===== config.mk =====
export PLATFORM = asap7
export DESIGN_NAME = ssg_tone_bank_flat
export DESIGN_NICKNAME = d
export VERILOG_FILES = /design/src/rtl/ssg_tone_bank_if.sv /design/src/rtl/ssg_tone_bank.sv /design/src/flat_wrapper.sv
export SDC_FILE = /design/constraint.sdc
export NUM_CORES = 1
export LEC_CHECK = 0
export ABC_CLOCK_PERIOD_IN_PS = 570
export BUFFER_PORTS_ARGS = -buffer_cell BUFx2_ASAP7_75t_R
export CORE_ASPECT_RATIO = 1.5
export CORE_MARGIN = 1
export CORE_UTILIZATION = 50
export CORNER = TC
export DETAILED_ROUTE_END_ITERATION = 7
export PLACE_DENSITY_LB_ADDON = 0.3
export SYNTH_ARGS = -nofsm -noshare
export SYNTH_HDL_FRONTEND = slang
export SYNTH_SLANG_ARGS = --single-unit

===== constraint.sdc =====
# times in ps, capacitances in fF
create_clock -name PHI_S -period 570 [get_ports PHI_S]
set_input_delay 114 -clock PHI_S [delete_from_list [all_inputs] [get_ports PHI_S]]
set_output_delay 114 -clock PHI_S [all_outputs]
set_load 1 [all_outputs]

===== src/rtl/ssg_tone_bank_if.sv =====
// ssg_tone_bank_if: register-write and tone-output bundle for ssg_tone_bank.
//
// Write port: WR_EN is a single-cycle strobe with no ready/back-pressure.
// The bank accepts a write on every PHI_S rising edge where WR_EN=1.
// WR_ADDR/WR_DATA only need to be valid on those edges. Only one write can
// happen per cycle.
//
// Signals:
//   WR_EN      write strobe                    (master -> slave)
//   WR_ADDR    channel index / noise address   (master -> slave)
//   WR_DATA    period value                    (master -> slave)
//   PHASE_RST  per-channel phase reset         (master -> slave)
//   TICK       prescaler wrap pulse            (slave -> master)
//   OSC_OUT    square wave per channel         (slave -> master)
//   NOISE_OUT  noise output                    (slave -> master)
interface ssg_tone_bank_if #(
  parameter int CH_COUNT = 3,
  parameter int PERIOD_W = 12,
  parameter int ADDR_W   = 2
);
  logic                WR_EN;
  logic [ADDR_W-1:0]   WR_ADDR;
  logic [PERIOD_W-1:0] WR_DATA;
  logic [CH_COUNT-1:0] PHASE_RST;
  logic                TICK;
  logic [CH_COUNT-1:0] OSC_OUT;
  logic                NOISE_OUT;

  modport master (
    output WR_EN, WR_ADDR, WR_DATA, PHASE_RST,
    input  TICK, OSC_OUT, NOISE_OUT
  );

  modport slave (
    input  WR_EN, WR_ADDR, WR_DATA, PHASE_RST,
    output TICK, OSC_OUT, NOISE_OUT
  );
endinterface


===== src/rtl/ssg_tone_bank.sv =====
// ssg_tone_bank: multi-channel SSG square-wave tone generator.
//
// A shared prescaler produces a registered TICK every PRESCALE cycles of
// PHI_S. On each tick, every channel's counter advances toward its effective
// period. A period of 0 is treated as 1. When the counter expires, the counter
// clears and the channel output toggles.
//
// Optional noise generator: define SSG_NOISE_EN to build it. With the macro
// defined, address CH_COUNT writes a 5-bit noise period. The noise counter
// clocks a 17-bit LFSR, and NOISE_OUT is lfsr[0]. Without the macro,
// NOISE_OUT is 0 and no noise logic exists.
//
// Ports:
//   PHI_S   clock, rising edge
//   nRESET  asynchronous active-low reset
//   bus     ssg_tone_bank_if slave modport (write port, phase resets, outputs)
module ssg_tone_bank #(
  parameter int CH_COUNT = 3,
  parameter int PERIOD_W = 12,
  parameter int PRESCALE = 8,
  parameter int ADDR_W   = 2
) (
  input logic             PHI_S,
  input logic             nRESET,
  ssg_tone_bank_if.slave  bus
);

  localparam int PRE_W = (PRESCALE > 1) ? $clog2(PRESCALE) : 1;
  localparam logic [PRE_W-1:0] PRE_LAST = PRE_W'(PRESCALE - 1);

  // Prescaler. The next count is examined so that TICK is high during the
  // cycle in which the count equals PRESCALE-1. With PRESCALE=1, TICK stays
  // high after the first edge.
  logic [PRE_W-1:0] pre_cnt;
  logic [PRE_W-1:0] pre_nxt;
  logic             tick_q;

  always_comb begin
    pre_nxt = (pre_cnt == PRE_LAST) ? '0 : pre_cnt + PRE_W'(1);
  end

  always_ff @(posedge PHI_S or negedge nRESET) begin
    if (!nRESET) begin
      pre_cnt <= '0;
      tick_q  <= 1'b0;
    end else begin
      pre_cnt <= pre_nxt;
      tick_q  <= (pre_nxt == PRE_LAST);
    end
  end

  // Tone channels.
  logic [PERIOD_W-1:0] period [CH_COUNT];
  logic [PERIOD_W-1:0] cnt    [CH_COUNT];
  logic [PERIOD_W-1:0] eff    [CH_COUNT];
  logic [CH_COUNT-1:0] expire;
  logic [CH_COUNT-1:0] osc;

  // The compare uses one extra bit so that cnt+1 cannot wrap. When a period
  // is lowered below the running count, the channel therefore expires on the
  // next tick instead of running through 2^PERIOD_W.
  always_comb begin
    for (int i = 0; i < CH_COUNT; i++) begin
      eff[i]    = (period[i] == '0) ? PERIOD_W'(1) : period[i];
      expire[i] = (({1'b0, cnt[i]} + (PERIOD_W+1)'(1)) >= {1'b0, eff[i]});
    end
  end

  // A write landing on a tick edge is non-blocking, so the old period decides
  // this expiry. PHASE_RST has priority over a tick on the same edge.
  always_ff @(posedge PHI_S or negedge nRESET) begin
    if (!nRESET) begin
      for (int i = 0; i < CH_COUNT; i++) begin
        period[i] <= '0;
        cnt[i]    <= '0;
      end
      osc <= '0;
    end else begin
      for (int i = 0; i < CH_COUNT; i++) begin
        if (bus.WR_EN && (bus.WR_ADDR == ADDR_W'(i))) begin
          period[i] <= bus.WR_DATA;
        end
        if (bus.PHASE_RST[i]) begin
          cnt[i] <= '0;
          osc[i] <= 1'b0;
        end else if (tick_q) begin
          if (expire[i]) begin
            cnt[i] <= '0;
            osc[i] <= ~osc[i];
          end else begin
            cnt[i] <= cnt[i] + PERIOD_W'(1);
          end
        end
      end
    end
  end

  assign bus.TICK    = tick_q;
  assign bus.OSC_OUT = osc;

`ifdef SSG_NOISE_EN
  localparam logic [ADDR_W-1:0] NOISE_ADDR = ADDR_W'(CH_COUNT);

  logic [4:0]  nper;
  logic [4:0]  ncnt;
  logic [4:0]  neff;
  logic        n_expire;
  logic [16:0] lfsr;

  always_comb begin
    neff     = (nper == 5'd0) ? 5'd1 : nper;
    n_expire = (({1'b0, ncnt} + 6'd1) >= {1'b0, neff});
  end

  // The noise counter follows the same rules as a tone channel. Each expiry
  // advances the LFSR by one step. PHASE_RST does not reach this logic.
  always_ff @(posedge PHI_S or negedge nRESET) begin
    if (!nRESET) begin
      nper <= 5'd0;
      ncnt <= 5'd0;
      lfsr <= 17'h00001;
    end else begin
      if (bus.WR_EN && (bus.WR_ADDR == NOISE_ADDR)) begin
        nper <= bus.WR_DATA[4:0];
      end
      if (tick_q) begin
        if (n_expire) begin
          ncnt <= 5'd0;
          lfsr <= {lfsr[0] ^ lfsr[3], lfsr[16:1]};
        end else begin
          ncnt <= ncnt + 5'd1;
        end
      end
    end
  end

  assign bus.NOISE_OUT = lfsr[0];
`else
  assign bus.NOISE_OUT = 1'b0;
`endif

endmodule


===== src/flat_wrapper.sv =====
// flat-port wrapper written by rule: the top's interface ports become plain ports
module ssg_tone_bank_flat 
#(
  parameter int CH_COUNT = 3,
  parameter int PERIOD_W = 12,
  parameter int PRESCALE = 8,
  parameter int ADDR_W   = 2
)
  (PHI_S, nRESET, bus_WR_EN, bus_WR_ADDR, bus_WR_DATA, bus_PHASE_RST, bus_TICK, bus_OSC_OUT, bus_NOISE_OUT);
  ssg_tone_bank_if #(.CH_COUNT(CH_COUNT), .PERIOD_W(PERIOD_W), .ADDR_W(ADDR_W)) bus_i ();
  input logic PHI_S;
  input logic nRESET;
  input wire logic [$bits(bus_i.WR_EN)-1:0] bus_WR_EN;
  input wire logic [$bits(bus_i.WR_ADDR)-1:0] bus_WR_ADDR;
  input wire logic [$bits(bus_i.WR_DATA)-1:0] bus_WR_DATA;
  input wire logic [$bits(bus_i.PHASE_RST)-1:0] bus_PHASE_RST;
  output wire logic [$bits(bus_i.TICK)-1:0] bus_TICK;
  output wire logic [$bits(bus_i.OSC_OUT)-1:0] bus_OSC_OUT;
  output wire logic [$bits(bus_i.NOISE_OUT)-1:0] bus_NOISE_OUT;
  assign bus_i.WR_EN = bus_WR_EN;
  assign bus_i.WR_ADDR = bus_WR_ADDR;
  assign bus_i.WR_DATA = bus_WR_DATA;
  assign bus_i.PHASE_RST = bus_PHASE_RST;
  assign bus_TICK = bus_i.TICK;
  assign bus_OSC_OUT = bus_i.OSC_OUT;
  assign bus_NOISE_OUT = bus_i.NOISE_OUT;
  ssg_tone_bank #(.CH_COUNT(CH_COUNT), .PERIOD_W(PERIOD_W), .PRESCALE(PRESCALE), .ADDR_W(ADDR_W)) u_core (.PHI_S(PHI_S), .nRESET(nRESET), .bus(bus_i));
endmodule

# After elaboration in Yosys (flattened, before gate mapping)
# Index checks and enable logic that the tools add are counted.
dict set report word_totals {
  wordCells 66
  reg_bits 79
  in_bits 20
}
dict set report classes {
  n_reduce_logical 16
  n_eq_ne 4
  n_addsub 7
  magnitude_cmp 3
  n_bitwise 3
  n_mux 22
}
# operator count
set ops {}
lappend ops {{two-way mux 12 bit} 12}
lappend ops {{adder 12 x 1 -> 13 bit (second input constant)} 3}
lappend ops {{>= comparator 13 x 12 -> 1 bit} 3}
lappend ops {{adder 12 x 1 -> 12 bit (second input constant)} 3}
lappend ops {{zero test 12 bit} 3}
lappend ops {{nonzero test 2 bit} 6}
lappend ops {{two-way mux 1 bit} 9}
lappend ops {{equality test 3 bit (second input constant)} 2}
lappend ops {{AND reduction 2 bit} 3}
lappend ops {{adder 3 x 1 -> 3 bit (second input constant)} 1}
lappend ops {{logical AND 1 bit} 3}
lappend ops {{two-way mux 3 bit} 1}
lappend ops {{NOT 1 bit} 3}
lappend ops {{equality test 2 x 1 -> 1 bit (second input constant)} 1}
lappend ops {{equality test 2 bit (second input constant)} 1}
lappend ops {{zero test 2 bit} 1}

# Longest topological paths before layout
# Gate-level depths: netlist (run 1).
dict set report depth {
  depth_word 6
  ltp_mapped 12
  ltp_nobuf 8
}

# Least setup slack after synthesis (run 1)
# Ideal clock, no wire load.
dict set report synth_path {
  kind {reg-to-reg}
  startpoint {reg u_core.cnt[3] (netlist name)}
  endpoint {reg u_core.cnt[10] (netlist name)}
  path_stages_with_launch 12
  arrival_ps 388.0
  synth_period_minus_slack_ps 416.2
  path_slack_ps 153.8
  setup_time_ps 28.2
  path_cell_list {DFFASRHQNx1 BUFx3 OR5x1 BUFx3 OR4x1 XOR2x2 AO32x1 NAND2x1 NAND3x1 BUFx3 OR4x1 OAI22x1}
}
dict set report synth_between {
  elab_chain_len 5
  elab_cells_between_ends 6
}
# item line_no
set synth_rtl {}
lappend synth_rtl {{from (decl)} ssg_tone_bank.sv:54} ;# logic [PERIOD_W-1:0] cnt [CH_COUNT];
lappend synth_rtl {{from (signal, indexed assignment)} ssg_tone_bank.sv:91} ;# cnt[i] <= cnt[i] + PERIOD_W'(1);
lappend synth_rtl {{adder 12 x 1 -> 13 bit} ssg_tone_bank.sv:65} ;# expire[i] = (({1'b0, cnt[i]} + (PERIOD_W+1)'(1)) >= {1'b0, eff[i]});
lappend synth_rtl {{>= comparator 13 x 12 -> 1 bit} ssg_tone_bank.sv:65}
lappend synth_rtl {{two-way mux 12 bit *} ssg_tone_bank.sv:87} ;# if (expire[i]) begin
lappend synth_rtl {{two-way mux 12 bit *} ssg_tone_bank.sv:86} ;# end else if (tick_q) begin
lappend synth_rtl {{two-way mux 12 bit *} ssg_tone_bank.sv:83} ;# if (bus.PHASE_RST[i]) begin
# Every way passes the cells marked *; elsewhere a longest branch is shown, timed or not. The select of a mux whose other input is x is not followed.
# A chain may end at the register's enable or synchronous reset.

# Worst setup path after layout (run 1)
dict set report layout_path {
  startpoint {reg u_core.cnt[2] (netlist name)}
  endpoint {reg u_core.cnt[8] (netlist name)}
}
# The elaborated chain is that of the path after synthesis.

==> results of run 1 <==
==> registers in the layout (all words and copies together), names as in the netlist <==
signal and flops:
u_core.cnt 36, u_core.period 36, u_core.bus.OSC_OUT 3, u_core.pre_cnt 3
u_core.bus.TICK 1
==> per-stage QoR <==
step                      cells  utilization
after floorplan             666            -
after global placement      766        0.543
after detailed placement    766        0.543
after CTS                   781        0.552
after global routing        781        0.552
final                       781        0.552
==> worst min path at each step <==
stage / from / end / slack [ps] / cells after the start
detailed placement: u_core.pre_cnt[0] / u_core.pre_cnt[0] / 56 / 0
finish: u_core.bus.OSC_OUT[2] / u_core.bus.OSC_OUT[2] / 57 / 1
global placement: u_core.pre_cnt[0] / u_core.pre_cnt[0] / 55 / 0
global route: u_core.pre_cnt[0] / u_core.pre_cnt[0] / 58 / 0
CTS: u_core.pre_cnt[0] / u_core.pre_cnt[0] / 58 / 0
floorplan: u_core.pre_cnt[0] / u_core.pre_cnt[0] / 53 / 0
==> cell families (layout without fill, tap and decap cells) <==
kind of cell	count (synthesis)	after routing	share of synthesized area
fa+ha+maj	3	3	0.00488
simple gates	207	207	0.243
buf+inv	96	97	0.0705
other cells	2	80	0.00108
flops	79	79	0.371
xor+xnor	26	26	0.0519
compound gates	175	175	0.257
==> power groups by stage <==
stage | Clock [mW] | Sequential (mW) | Combinational, mW
4_1_cts | 0.0978 | 0.161 | 0.103
3_5_place_dp | 0 | 0.164 | 0.103
2_1_floorplan | 0 | 0.155 | 0.0970
5_1_grt | 0.102 | 0.163 | 0.109
6_report | 0.0965 | 0.161 | 0.104
3_3_place_gp | 0 | 0.164 | 0.101
==> placed cells by master (no fill, tap or decap), types with 22 or more instances in the layout <==
| cell type | n |
|---|---|
| DFFASRHQNx1 | 79 |
| TIEHIx1 | 79 |
| AO21x1 | 60 |
| INVx1 | 55 |
| NOR2x1 | 49 |
| NAND2x1 | 32 |
| OR3x1 | 31 |
| OAI21x1 | 23 |
| BUFx2 | 23 |
| AND3x1 | 22 |
==> final cells by class <==
cell class | count | share of cell area
multi-input cells | 411 | 0.512
flip-flops and latches | 79 | 0.342
tie cells | 80 | 0.0399
well taps | 114 | 0.0379
inverters | 55 | 0.0274
repair buffers | 27 | 0.0238
clock buffers | 9 | 0.0105
clock inverters | 6 | 0.00649
==> routing by layer <==
layer / global-route usage / share of wire / wire (um) / up-vias
M7: 0 / 0 / 0 / -
M6: 0 / 0 / 0 / 0
M5: 0.0282 / 0.033 / 52 / 0
M4: 0.0181 / 0.076 / 118 / 48
M3: 0.208 / 0.57 / 883 / 339
M2: 0.176 / 0.32 / 504 / 3210
M1: - / - / - / 2154
==> worst reg2reg max path, stage by stage (launching register included) <==
cell         delay [ps]
DFFASRHQNx1          91
OR5x1                88
BUFx3                43
OR4x1                38
OA21x2               19
OA211x2              38
NAND2x1              18
NAND3x1              42
OR3x1                69
OAI22x1              26
==> reports/summary.md, run 1 <==
* **worst rel slew slack** 0.241
* **Max stage delay cell, worst path** DFFASRHQNx1
* **number of slew-limit violations in the final report** 0
* **Critical Path Sink** u_core.cnt[8]
* **critical register-to-register path startpoint** u_core.cnt[2]
* **iteration-0 DRC count of the detailed router** 108
* **register-to-register path setup slack** 77 ps
* **most instantiated flip-flop cell in the synthesis netlist** DFFASRHQNx1
* **critical path type** register to register
* **horizontal die dimension** 12.4 um
* **count of buffers from port buffering** 23
* **Residual DRC** 0
* **# fillers** 825
* **mean post-synth cell area** 0.137 sq um
* **buffers plus inverters on the worst setup path** 1
* **count of different cell masters after synthesis** 43
* **FFs w/ async S/R, synth** 1.00
* **net switching power of the design** 139 uW
* **Max Fanout on Critical Path** 13
* **RSZ-0062 raised after global routing** false
* **final weighted congestion of routability-driven global placement** 0.545
* **Max rail drop VDD** 1300 uV
* **starting density of the core** 0.508
* **achievable clock frequency** 2030 MHz
* **hold crit path type** register to register
* **area used by multi-input combinational logic** 44.9 sq um
* **Skew-Pair Late Insertion Delay** 65 ps
* **warning count from the yosys run** 1
* **number of placement rows** 57
* **largest cells by area after synthesis** DFFASRHQNx1, AO21x1, NOR2x1, OA31x2, NAND2x1
* **final worst setup slack** 77.1 ps
* **clock-pin slew of the registers on the worst-case setup and hold paths** 28 ps
* **top-area cell type share of the netlist area** 0.371
* **number of gates resized after cts** 0
* **startpoint of the most critical setup path** u_core.cnt[2]
* **cell type with the highest aggregate area in the netlist** DFFASRHQNx1
* **vias in the first global route** 5,319
* **aggregate negative setup slack** 0 ps
* **slew at the pin closest to its max-slew limit** 243 ps
* **Final period util** 0.865
* **number of iterations in the first detailed-routing pass** 4
* **part of the Yosys area used for sequential elements** 0.371
* **Design Area, Final** 87.7 sq um
* **clock group share of total power** 0.267
* **worst hold slack across all endpoints** 56.8 ps
* **Required @ worst endpoint** 615 ps
* **endpoint class of the critical path** register
* **most instantiated library cell after synthesis** DFFASRHQNx1
* **end of the worst register-to-register path** u_core.cnt[8]
* **Num Clock Sinks** 79
* **depth of the worst register-to-register path** 9
* **overflow left after global routing** 0
* **count of final hold-check violations** 0
* **Power Dens Cells** 4120 nW/um^2
* **outcome** completed
* **post-CTS setup buffers** 0
* **wire length of the first global-routing pass** 2530 um
* **Crit. path cell count** 9
* **Worst Setup Start Kind** register
* **largest net degree at the start of global routing** 53
* **fraction of power consumed by combinational cells** 0.287
* **placed inst area** 86.2 sq um
* **Gate Count Post-Synth** 588
* **via/cell ratio** 7.36
* **H-tree level count** 3
* **number of nets in the finished design** 683
* **remaining number of nets flagged by the antenna check after routing** 0
* **signed area change from the synthesized netlist to the final layout** 8.71%
* **CORE AREA** 159 sq um
* **count of final setup violators** 0
* **switching portion of total power** 0.386
* **quantity of hold-fixing buffers added after cts** 0
* **final critical delay including setup and external delays** 493 ps
* **GRT Total Usage** 0.0894
* **worst-case clock skew** 5.36 ps
* **largest buffer count on any clock path** 2
* **Power Total** 362 uW
* **CP peak stage delay** 91 ps
* **drt total wl** 1560 um
* **crit path cell chain** OR5x1 -> BUFx3 -> OR4x1 -> OA21x2 -> OA211x2 -> NAND2x1 -> NAND3x1 -> OR3x1 -> OAI22x1
* **FF/Latch Area** 29.9 sq um
* **share of cells above drive strength 1** 0.216
* **antenna diode count** 0
* **TritonCTS clock tree** done
* **CTS buffer count** 9
* **vias after detailed routing** 5,751
* **count of boundary I/O pins** 25
* **Critical Path AT** 538 ps
* **Root Buffer Master** BUFx4
* **Post-synth top cells** DFFASRHQNx1, AO21x1, INVx1
* **routed wire length per instance** 2.00 um
* **HPWL after detailed placement** 1210 um
* **number of synthesized register bits** 79
* **worst setup slack after placement** 87.5 ps
* **Leak Pwr** 57.3 nW
* **kind of cell with the highest combined delay on the critical path** simple AND/OR/NAND/NOR gates
* **Sequential Power Share** 0.446
* **Internal Pwr Total** 222 uW
* **Die Y** 17.6 um
* **mapped cell area** 80.6 sq um
* **total die area** 217 sq um
* **MaxCap Viol Count** 0
Power figures use the tool's default switching activity.
==> run 2: changes to the inputs <==
--- a/config.mk
+++ b/config.mk
@@ -5,7 +5,7 @@
 export SDC_FILE = /design/constraint.sdc
 export NUM_CORES = 1
 export LEC_CHECK = 0
-export ABC_CLOCK_PERIOD_IN_PS = 570
+export ABC_CLOCK_PERIOD_IN_PS = 395
 export BUFFER_PORTS_ARGS = -buffer_cell BUFx2_ASAP7_75t_R
 export CORE_ASPECT_RATIO = 1.5
 export CORE_MARGIN = 1
==> constraint.sdc (replaced) <==
# times in ps, capacitances in fF
create_clock -name PHI_S -period 395 [get_ports PHI_S]
set_input_delay 79 -clock PHI_S [delete_from_list [all_inputs] [get_ports PHI_S]]
set_output_delay 79 -clock PHI_S [all_outputs]
set_load 0.5 [all_outputs]
==> reports/summary.md, run 2 (same netlist as run 1, synthesis figures left out) <==
* **CP peak stage delay** 66 ps, was 91 ps
* **RSZ-0062 raised after global routing** true, was false
* **Leak Pwr** 72.4 nW, was 57.3 nW
* **share of cells above drive strength 1** 0.303, was 0.216
* **depth of the worst register-to-register path** 9, unchanged
* **critical path type** register to register, unchanged
* **wire length of the first global-routing pass** 2650 um, was 2530 um
* **signed area change from the synthesized netlist to the final layout** 18.6%, was 8.71%
* **GRT Total Usage** 0.0941, was 0.0894
* **count of final hold-check violations** 0, unchanged
* **Power Total** 556 uW, was 362 uW
* **final worst setup slack** -1.22 ps, was 77.1 ps
* **registers with the most flip-flops** u_core.cnt: 36 flops, u_core.period: 36 flops, unchanged
* **MaxCap Viol Count** 0, unchanged
* **Required @ worst endpoint** 445 ps, was 615 ps
* **count of final setup violators** 1, was 0
* **violations in the final reports** negative setup slack
* **Max stage delay cell, worst path** DFFASRHQNx1, unchanged
* **total die area** 217 sq um, unchanged
* **via/cell ratio** 7.05, was 7.36
* **H-tree level count** 3, unchanged
* **iteration-0 DRC count of the detailed router** 127, was 108
* **worst setup slack after placement** -0.139 ps, was 87.5 ps
* **Final period util** 1.00, was 0.865
* **Max rail drop VDD** 2170 uV, was 1300 uV
* **worst rel slew slack** 0.346, was 0.241
* **antenna diode count** 0, unchanged
* **final weighted congestion of routability-driven global placement** 0.546, was 0.545
* **worst hold slack across all endpoints** 29.1 ps, was 56.8 ps
* **starting density of the core** 0.508, unchanged
* **quantity of hold-fixing buffers added after cts** 0, unchanged
* **Critical Path AT** 446 ps, was 538 ps
* **routed wire length per instance** 1.95 um, was 2.00 um
* **WL M3** 972 um, was 883 um
* **count of buffers from port buffering** 23, unchanged
* **Residual DRC** 0, unchanged
* **highest-count cells in the layout ignoring fill and taps** DFFASRHQNx1, TIEHIx1, BUFx3, was DFFASRHQNx1, TIEHIx1, AO21x1
* **achievable clock frequency** 2520 MHz, was 2030 MHz
* **vias after detailed routing** 6,061, was 5,751
* **placed inst area** 92.1 sq um, was 86.2 sq um
* **number of nets in the finished design** 761, was 683
* **Design Area, Final** 95.7 sq um, was 87.7 sq um
* **M2 layer wirelength in the final routing** 535 um, was 504 um
* **crit path cell chain** OR5x1 -> OR4x1 -> XOR2x2 -> XOR2x2 -> AND4x1 -> OA21x2 -> BUFx6f -> OR4x1 -> OAI21x1, was OR5x1 -> BUFx3 -> OR4x1 -> OA21x2 -> OA211x2 -> NAND2x1 -> NAND3x1 -> OR3x1 -> OAI22x1
* **remaining number of nets flagged by the antenna check after routing** 0, unchanged
* **Die Y** 17.6 um, unchanged
* **Worst Setup Start Kind** register, unchanged
* **worst-case clock skew** 4.81 ps, was 5.36 ps
* **largest net degree at the start of global routing** 33, was 53
* **outcome** complete, but fails checks, was completed
* **clock-pin slew of the registers on the worst-case setup and hold paths** 29 ps, was 28 ps
* **Num Clock Sinks** 79, unchanged
* **number of iterations in the first detailed-routing pass** 3, was 4
* **number of placement rows** 57, unchanged
* **Skew-Pair Late Insertion Delay** 66 ps, was 65 ps
* **horizontal die dimension** 12.4 um, unchanged
* **endpoint class of the critical path** register, unchanged
* **CTS buffer count** 9, unchanged
* **Power Dens Cells** 5810 nW/um^2, was 4120 nW/um^2
* **CORE AREA** 159 sq um, unchanged
* **Max Fanout on Critical Path** 5, was 13
* **hold crit path type** input port to async pin, was register to register
* **final critical delay including setup and external delays** 396 ps, was 493 ps
* **drt total wl** 1680 um, was 1560 um
* **routed length on M4** 136 um, was 118 um
* **Root Buffer Master** BUFx4, unchanged
* **overflow left after global routing** 0, unchanged
* **vias in the first global route** 5,675, was 5,319
* **count of boundary I/O pins** 25, unchanged
* **slew at the pin closest to its max-slew limit** 209 ps, was 243 ps
* **number of slew-limit violations in the final report** 0, unchanged
* **TritonCTS clock tree** done, unchanged
* **HPWL after detailed placement** 1300 um, was 1210 um
* **largest buffer count on any clock path** 2, unchanged
-- run 2: what timing repair did --
action / CTS / global route
setup buffers: 0 / 12
endpoints found under the hold margin: 0 / 0
setup endpoints to repair: 0 / 18
resized for setup: 0 / 7
-- run 2: final cells by class --
type                    instances  area [sq um]
fillers                       869          63.1
multi-input cells             412          45.2
flip-flops and latches         79          29.9
repair buffers                104          9.11
tie cells                      80          3.50
well taps                     114          3.32
inverters                      55          2.41
clock buffers                  10          1.12
clock inverters                 6          1.02
-- run 2: path summary, 6_finish.rpt --
path / start / endpoint / slack, ps
min in group PHI_S: bus_WR_DATA[0] / u_core.period[0] / 35
min: nRESET / u_core.cnt[22] / 29
max reg2reg: u_core.cnt[0] / u_core.cnt[3] / -1
max: u_core.cnt[0] / u_core.cnt[3] / -1
min reg2reg: u_core.bus.OSC_OUT[2] / u_core.bus.OSC_OUT[2] / 55
max in group asynchronous: nRESET / u_core.cnt[4] / 266
-- run 2: critical path: cells and delay by family, from the launching register on --
kind            cells  cell delay [ps]
compound gates      2               36
buf+inv             1               25
xor+xnor            2               72
simple gates        4              179
flops               1               66
-- run 2: where the power goes --
part | leakage, nW | switching [mW] | internal, mW
clock network | 2.13 | 0.0959 | 0.0611
registers | 12.5 | 0.0280 | 0.194
logic | 57.8 | 0.0874 | 0.0898
total | 72.4 | 0.211 | 0.344
-- run 2: stage by stage --
stage                     utilization  instances  setup TNS, ps
after global routing            0.603        860          -51.6
final                           0.603        860          -1.22
after detailed placement        0.580        831         -0.139
after global placement          0.580        831              0
after floorplan                     -        666          -51.5
after CTS                       0.594        847              0
-- run 2: layer usage --
layer | GRT usage | part of all wire | up-vias
M1 | - | - | 2313
M2 | 0.188 | 0.32 | 3406
M3 | 0.225 | 0.58 | 313
M4 | 0.0160 | 0.081 | 29
M5 | 0.0218 | 0.020 | 0
M6 | 0 | 0 | 0
M7 | 0 | 0 | -
==> run 3: changes to the inputs <==
--- a/config.mk
+++ b/config.mk
@@ -5,7 +5,7 @@
 export SDC_FILE = /design/constraint.sdc
 export NUM_CORES = 1
 export LEC_CHECK = 0
-export ABC_CLOCK_PERIOD_IN_PS = 395
+export ABC_CLOCK_PERIOD_IN_PS = 455
 export BUFFER_PORTS_ARGS = -buffer_cell BUFx2_ASAP7_75t_R
 export CORE_ASPECT_RATIO = 1.5
 export CORE_MARGIN = 1
==> constraint.sdc (replaced) <==
# times in ps, capacitances in fF
create_clock -name PHI_S -period 455 [get_ports PHI_S]
set_input_delay 91 -clock PHI_S [delete_from_list [all_inputs] [get_ports PHI_S]]
set_output_delay 91 -clock PHI_S [all_outputs]
set_load 0.5 [all_outputs]
==> reports/summary.md, run 3 (same netlist as run 1, synthesis figures left out) <==
* **starting density of the core** 0.508, unchanged
* **Num Clock Sinks** 79, unchanged
* **highest-count cells in the layout ignoring fill and taps** DFFASRHQNx1, TIEHIx1, AO21x1, was DFFASRHQNx1, TIEHIx1, BUFx3
* **worst-case clock skew** 6.00 ps, was 4.81 ps
* **horizontal die dimension** 12.4 um, unchanged
* **critical path type** register to register, unchanged
* **RSZ-0062 raised after global routing** false, was true
* **aggregate negative setup slack** 0 ps, was -1.22 ps
* **clock-pin slew of the registers on the worst-case setup and hold paths** 27 ps, was 29 ps
* **antenna diode count** 0, unchanged
* **number of iterations in the first detailed-routing pass** 4, was 3
* **area used by multi-input combinational logic** 44.9 sq um, was 45.2 sq um
* **largest buffer count on any clock path** 2, unchanged
* **Max stage delay cell, worst path** OR5x1, was DFFASRHQNx1
* **net switching power of the design** 175 uW, was 211 uW
* **vias in the first global route** 5,363, was 5,675
* **final weighted congestion of routability-driven global placement** 0.545, was 0.546
* **CORE AREA** 159 sq um, unchanged
* **slew at the pin closest to its max-slew limit** 214 ps, was 209 ps
* **count of buffers from port buffering** 23, unchanged
* **routed wire length per instance** 2.00 um, was 1.95 um
* **MaxCap Viol Count** 0, unchanged
* **CP peak stage delay** 67 ps, was 66 ps
* **wire length of the first global-routing pass** 2600 um, was 2650 um
* **fraction of power consumed by combinational cells** 0.291, was 0.319
* **total die area** 217 sq um, unchanged
* **largest net degree at the start of global routing** 52, was 33
* **Max rail drop VDD** 1910 uV, was 2170 uV
* **vias after detailed routing** 5,776, was 6,061
* **remaining number of nets flagged by the antenna check after routing** 0, unchanged
* **Residual DRC** 0, unchanged
* **final critical delay including setup and external delays** 422 ps, was 396 ps
* **# fillers** 836, was 869
* **switching portion of total power** 0.369, was 0.380
* **post-CTS setup buffers** 0, unchanged
* **drt total wl** 1600 um, was 1680 um
* **endpoint class of the critical path** register, unchanged
* **kind of cell with the highest combined delay on the critical path** simple AND/OR/NAND/NOR gates, unchanged
* **register-to-register path setup slack** 33 ps, was -1 ps
* **number of placed cells counting well taps** 783, was 831
* **count of boundary I/O pins** 25, unchanged
* **Worst Setup Start Kind** register, unchanged
* **Power Dens Cells** 5290 nW/um^2, was 5810 nW/um^2
* **Design Area, Final** 89.7 sq um, was 95.7 sq um
* **crit path cell chain** OR5x1 -> OR4x1 -> XOR2x2 -> XOR2x2 -> AND4x1 -> OA21x2 -> OR3x1 -> OAI22x1, was OR5x1 -> OR4x1 -> XOR2x2 -> XOR2x2 -> AND4x1 -> OA21x2 -> BUFx6f -> OR4x1 -> OAI21x1
* **placed inst area** 87.7 sq um, was 92.1 sq um
* **number of nets in the finished design** 700, was 761
* **H-tree level count** 3, unchanged
* **Final period util** 0.927, was 1.00
* **count of final hold-check violations** 0, unchanged
* **share of cells above drive strength 1** 0.236, was 0.303
* **buffers plus inverters on the worst setup path** 0, was 1
* **cell repeated most along the worst path** XOR2x2
* **registers with the most flip-flops** u_core.cnt: 36 flops, u_core.period: 36 flops, unchanged
* **Skew-Pair Late Insertion Delay** 66 ps, about the same
* **Power Total** 475 uW, was 556 uW
* **achievable clock frequency** 2370 MHz, was 2520 MHz
* **Internal Pwr Total** 300 uW, was 344 uW
* **count of final setup violators** 0, was 1
* **number of gates resized after cts** 0, unchanged
* **Die Y** 17.6 um, unchanged
* **Sequential Power Share** 0.415, was 0.399
* **quantity of hold-fixing buffers added after cts** 0, unchanged
* **overflow left after global routing** 0, unchanged
* **TritonCTS clock tree** done, unchanged
* **worst rel slew slack** 0.331, was 0.346
* **outcome** completed, was complete, but fails checks
* **Critical Path AT** 466 ps, was 446 ps
* **number of placement rows** 57, unchanged
* **final worst setup slack** 33.3 ps, was -1.22 ps
* **Required @ worst endpoint** 499 ps, was 445 ps
* **via/cell ratio** 7.23, was 7.05
* **CTS buffer count** 9, unchanged
* **iteration-0 DRC count of the detailed router** 149, was 127
* **signed area change from the synthesized netlist to the final layout** 11.2%, was 18.6%
* **hold crit path type** input port to async pin, unchanged
* **clock group share of total power** 0.293, was 0.282
* **worst setup slack after placement** 42.8 ps, was -0.139 ps
* **HPWL after detailed placement** 1230 um, was 1300 um
* **FF/Latch Area** 29.9 sq um, unchanged
* **Root Buffer Master** BUFx4, unchanged
* **number of slew-limit violations in the final report** 0, unchanged
* **Max Fanout on Critical Path** 9, was 5
* **Cell Count, Final, Fillers Out** 799, was 860
* **GRT Total Usage** 0.0917, was 0.0941
* **Leak Pwr** 60.9 nW, was 72.4 nW
run 3: changes by cell type in the layout (fill, tap and decap cells not counted), sizes merged:
cell / previous run / this run
BUF: 114 / 56
CKINVDC: 2 / 1
INV: 59 / 58
OR4: 15 / 14
run 3: per-layer routing:
| metal | part of all wire | wire (um) | vias to the layer above | track usage |
|---|---|---|---|---|
| M7 | 0 | 0 | - | 0 |
| M6 | 0 | 0 | 0 | 0 |
| M1 | - | - | 2188 | - |
| M3 | 0.58 | 930 | 274 | 0.216 |
| M4 | 0.059 | 94 | 21 | 0.0151 |
| M5 | 0.016 | 25 | 0 | 0.0194 |
| M2 | 0.34 | 544 | 3293 | 0.189 |
run 3: power by group through the flow:
stage               logic (mW)  registers [mW]  clock network, mW
floorplan                0.121           0.194                  0
global placement         0.135           0.201                  0
detailed placement       0.137           0.201                  0
CTS                      0.138           0.197              0.142
global route             0.145           0.199              0.147
finish                   0.138           0.197              0.139
run 3: worst register-to-register path: cells and delay by family (launching register included):
kind	cells	stage delay, ps
simple gates	4	204
flops	1	65
xor+xnor	2	75
compound gates	2	57
run 3: through the flow:
step | utilization | hold slack [ps]
after floorplan | - | 53.5
after global placement | 0.552 | 54.8
after detailed placement | 0.552 | 56.7
after CTS | 0.565 | 45.8
after global routing | 0.565 | 42.3
final | 0.565 | 42.6
run 3: final timing paths:
| path | from | endpoint | depth (start not counted) |
|---|---|---|---|
| worst max-delay path | u_core.cnt[3] | u_core.cnt[8] | 8 |
| worst min-delay path | nRESET | u_core.cnt[9] | 1 |
| worst max register to register | u_core.cnt[3] | u_core.cnt[8] | 8 |
| worst min register to register | u_core.bus.OSC_OUT[2] | u_core.bus.OSC_OUT[2] | 1 |
| max in group asynchronous | nRESET | u_core.cnt[28] | 2 |
| min in group PHI_S | bus_WR_DATA[10] | u_core.period[34] | 2 |
run 3: final cells by class:
class / count / area share
multi-input combinational: 411 / 0.501
sequential: 79 / 0.334
timing repair buffer: 44 / 0.0398
tie: 80 / 0.0390
tap: 114 / 0.0371
inverter: 55 / 0.0268
clock buffer: 12 / 0.0156
clock inverter: 4 / 0.00699
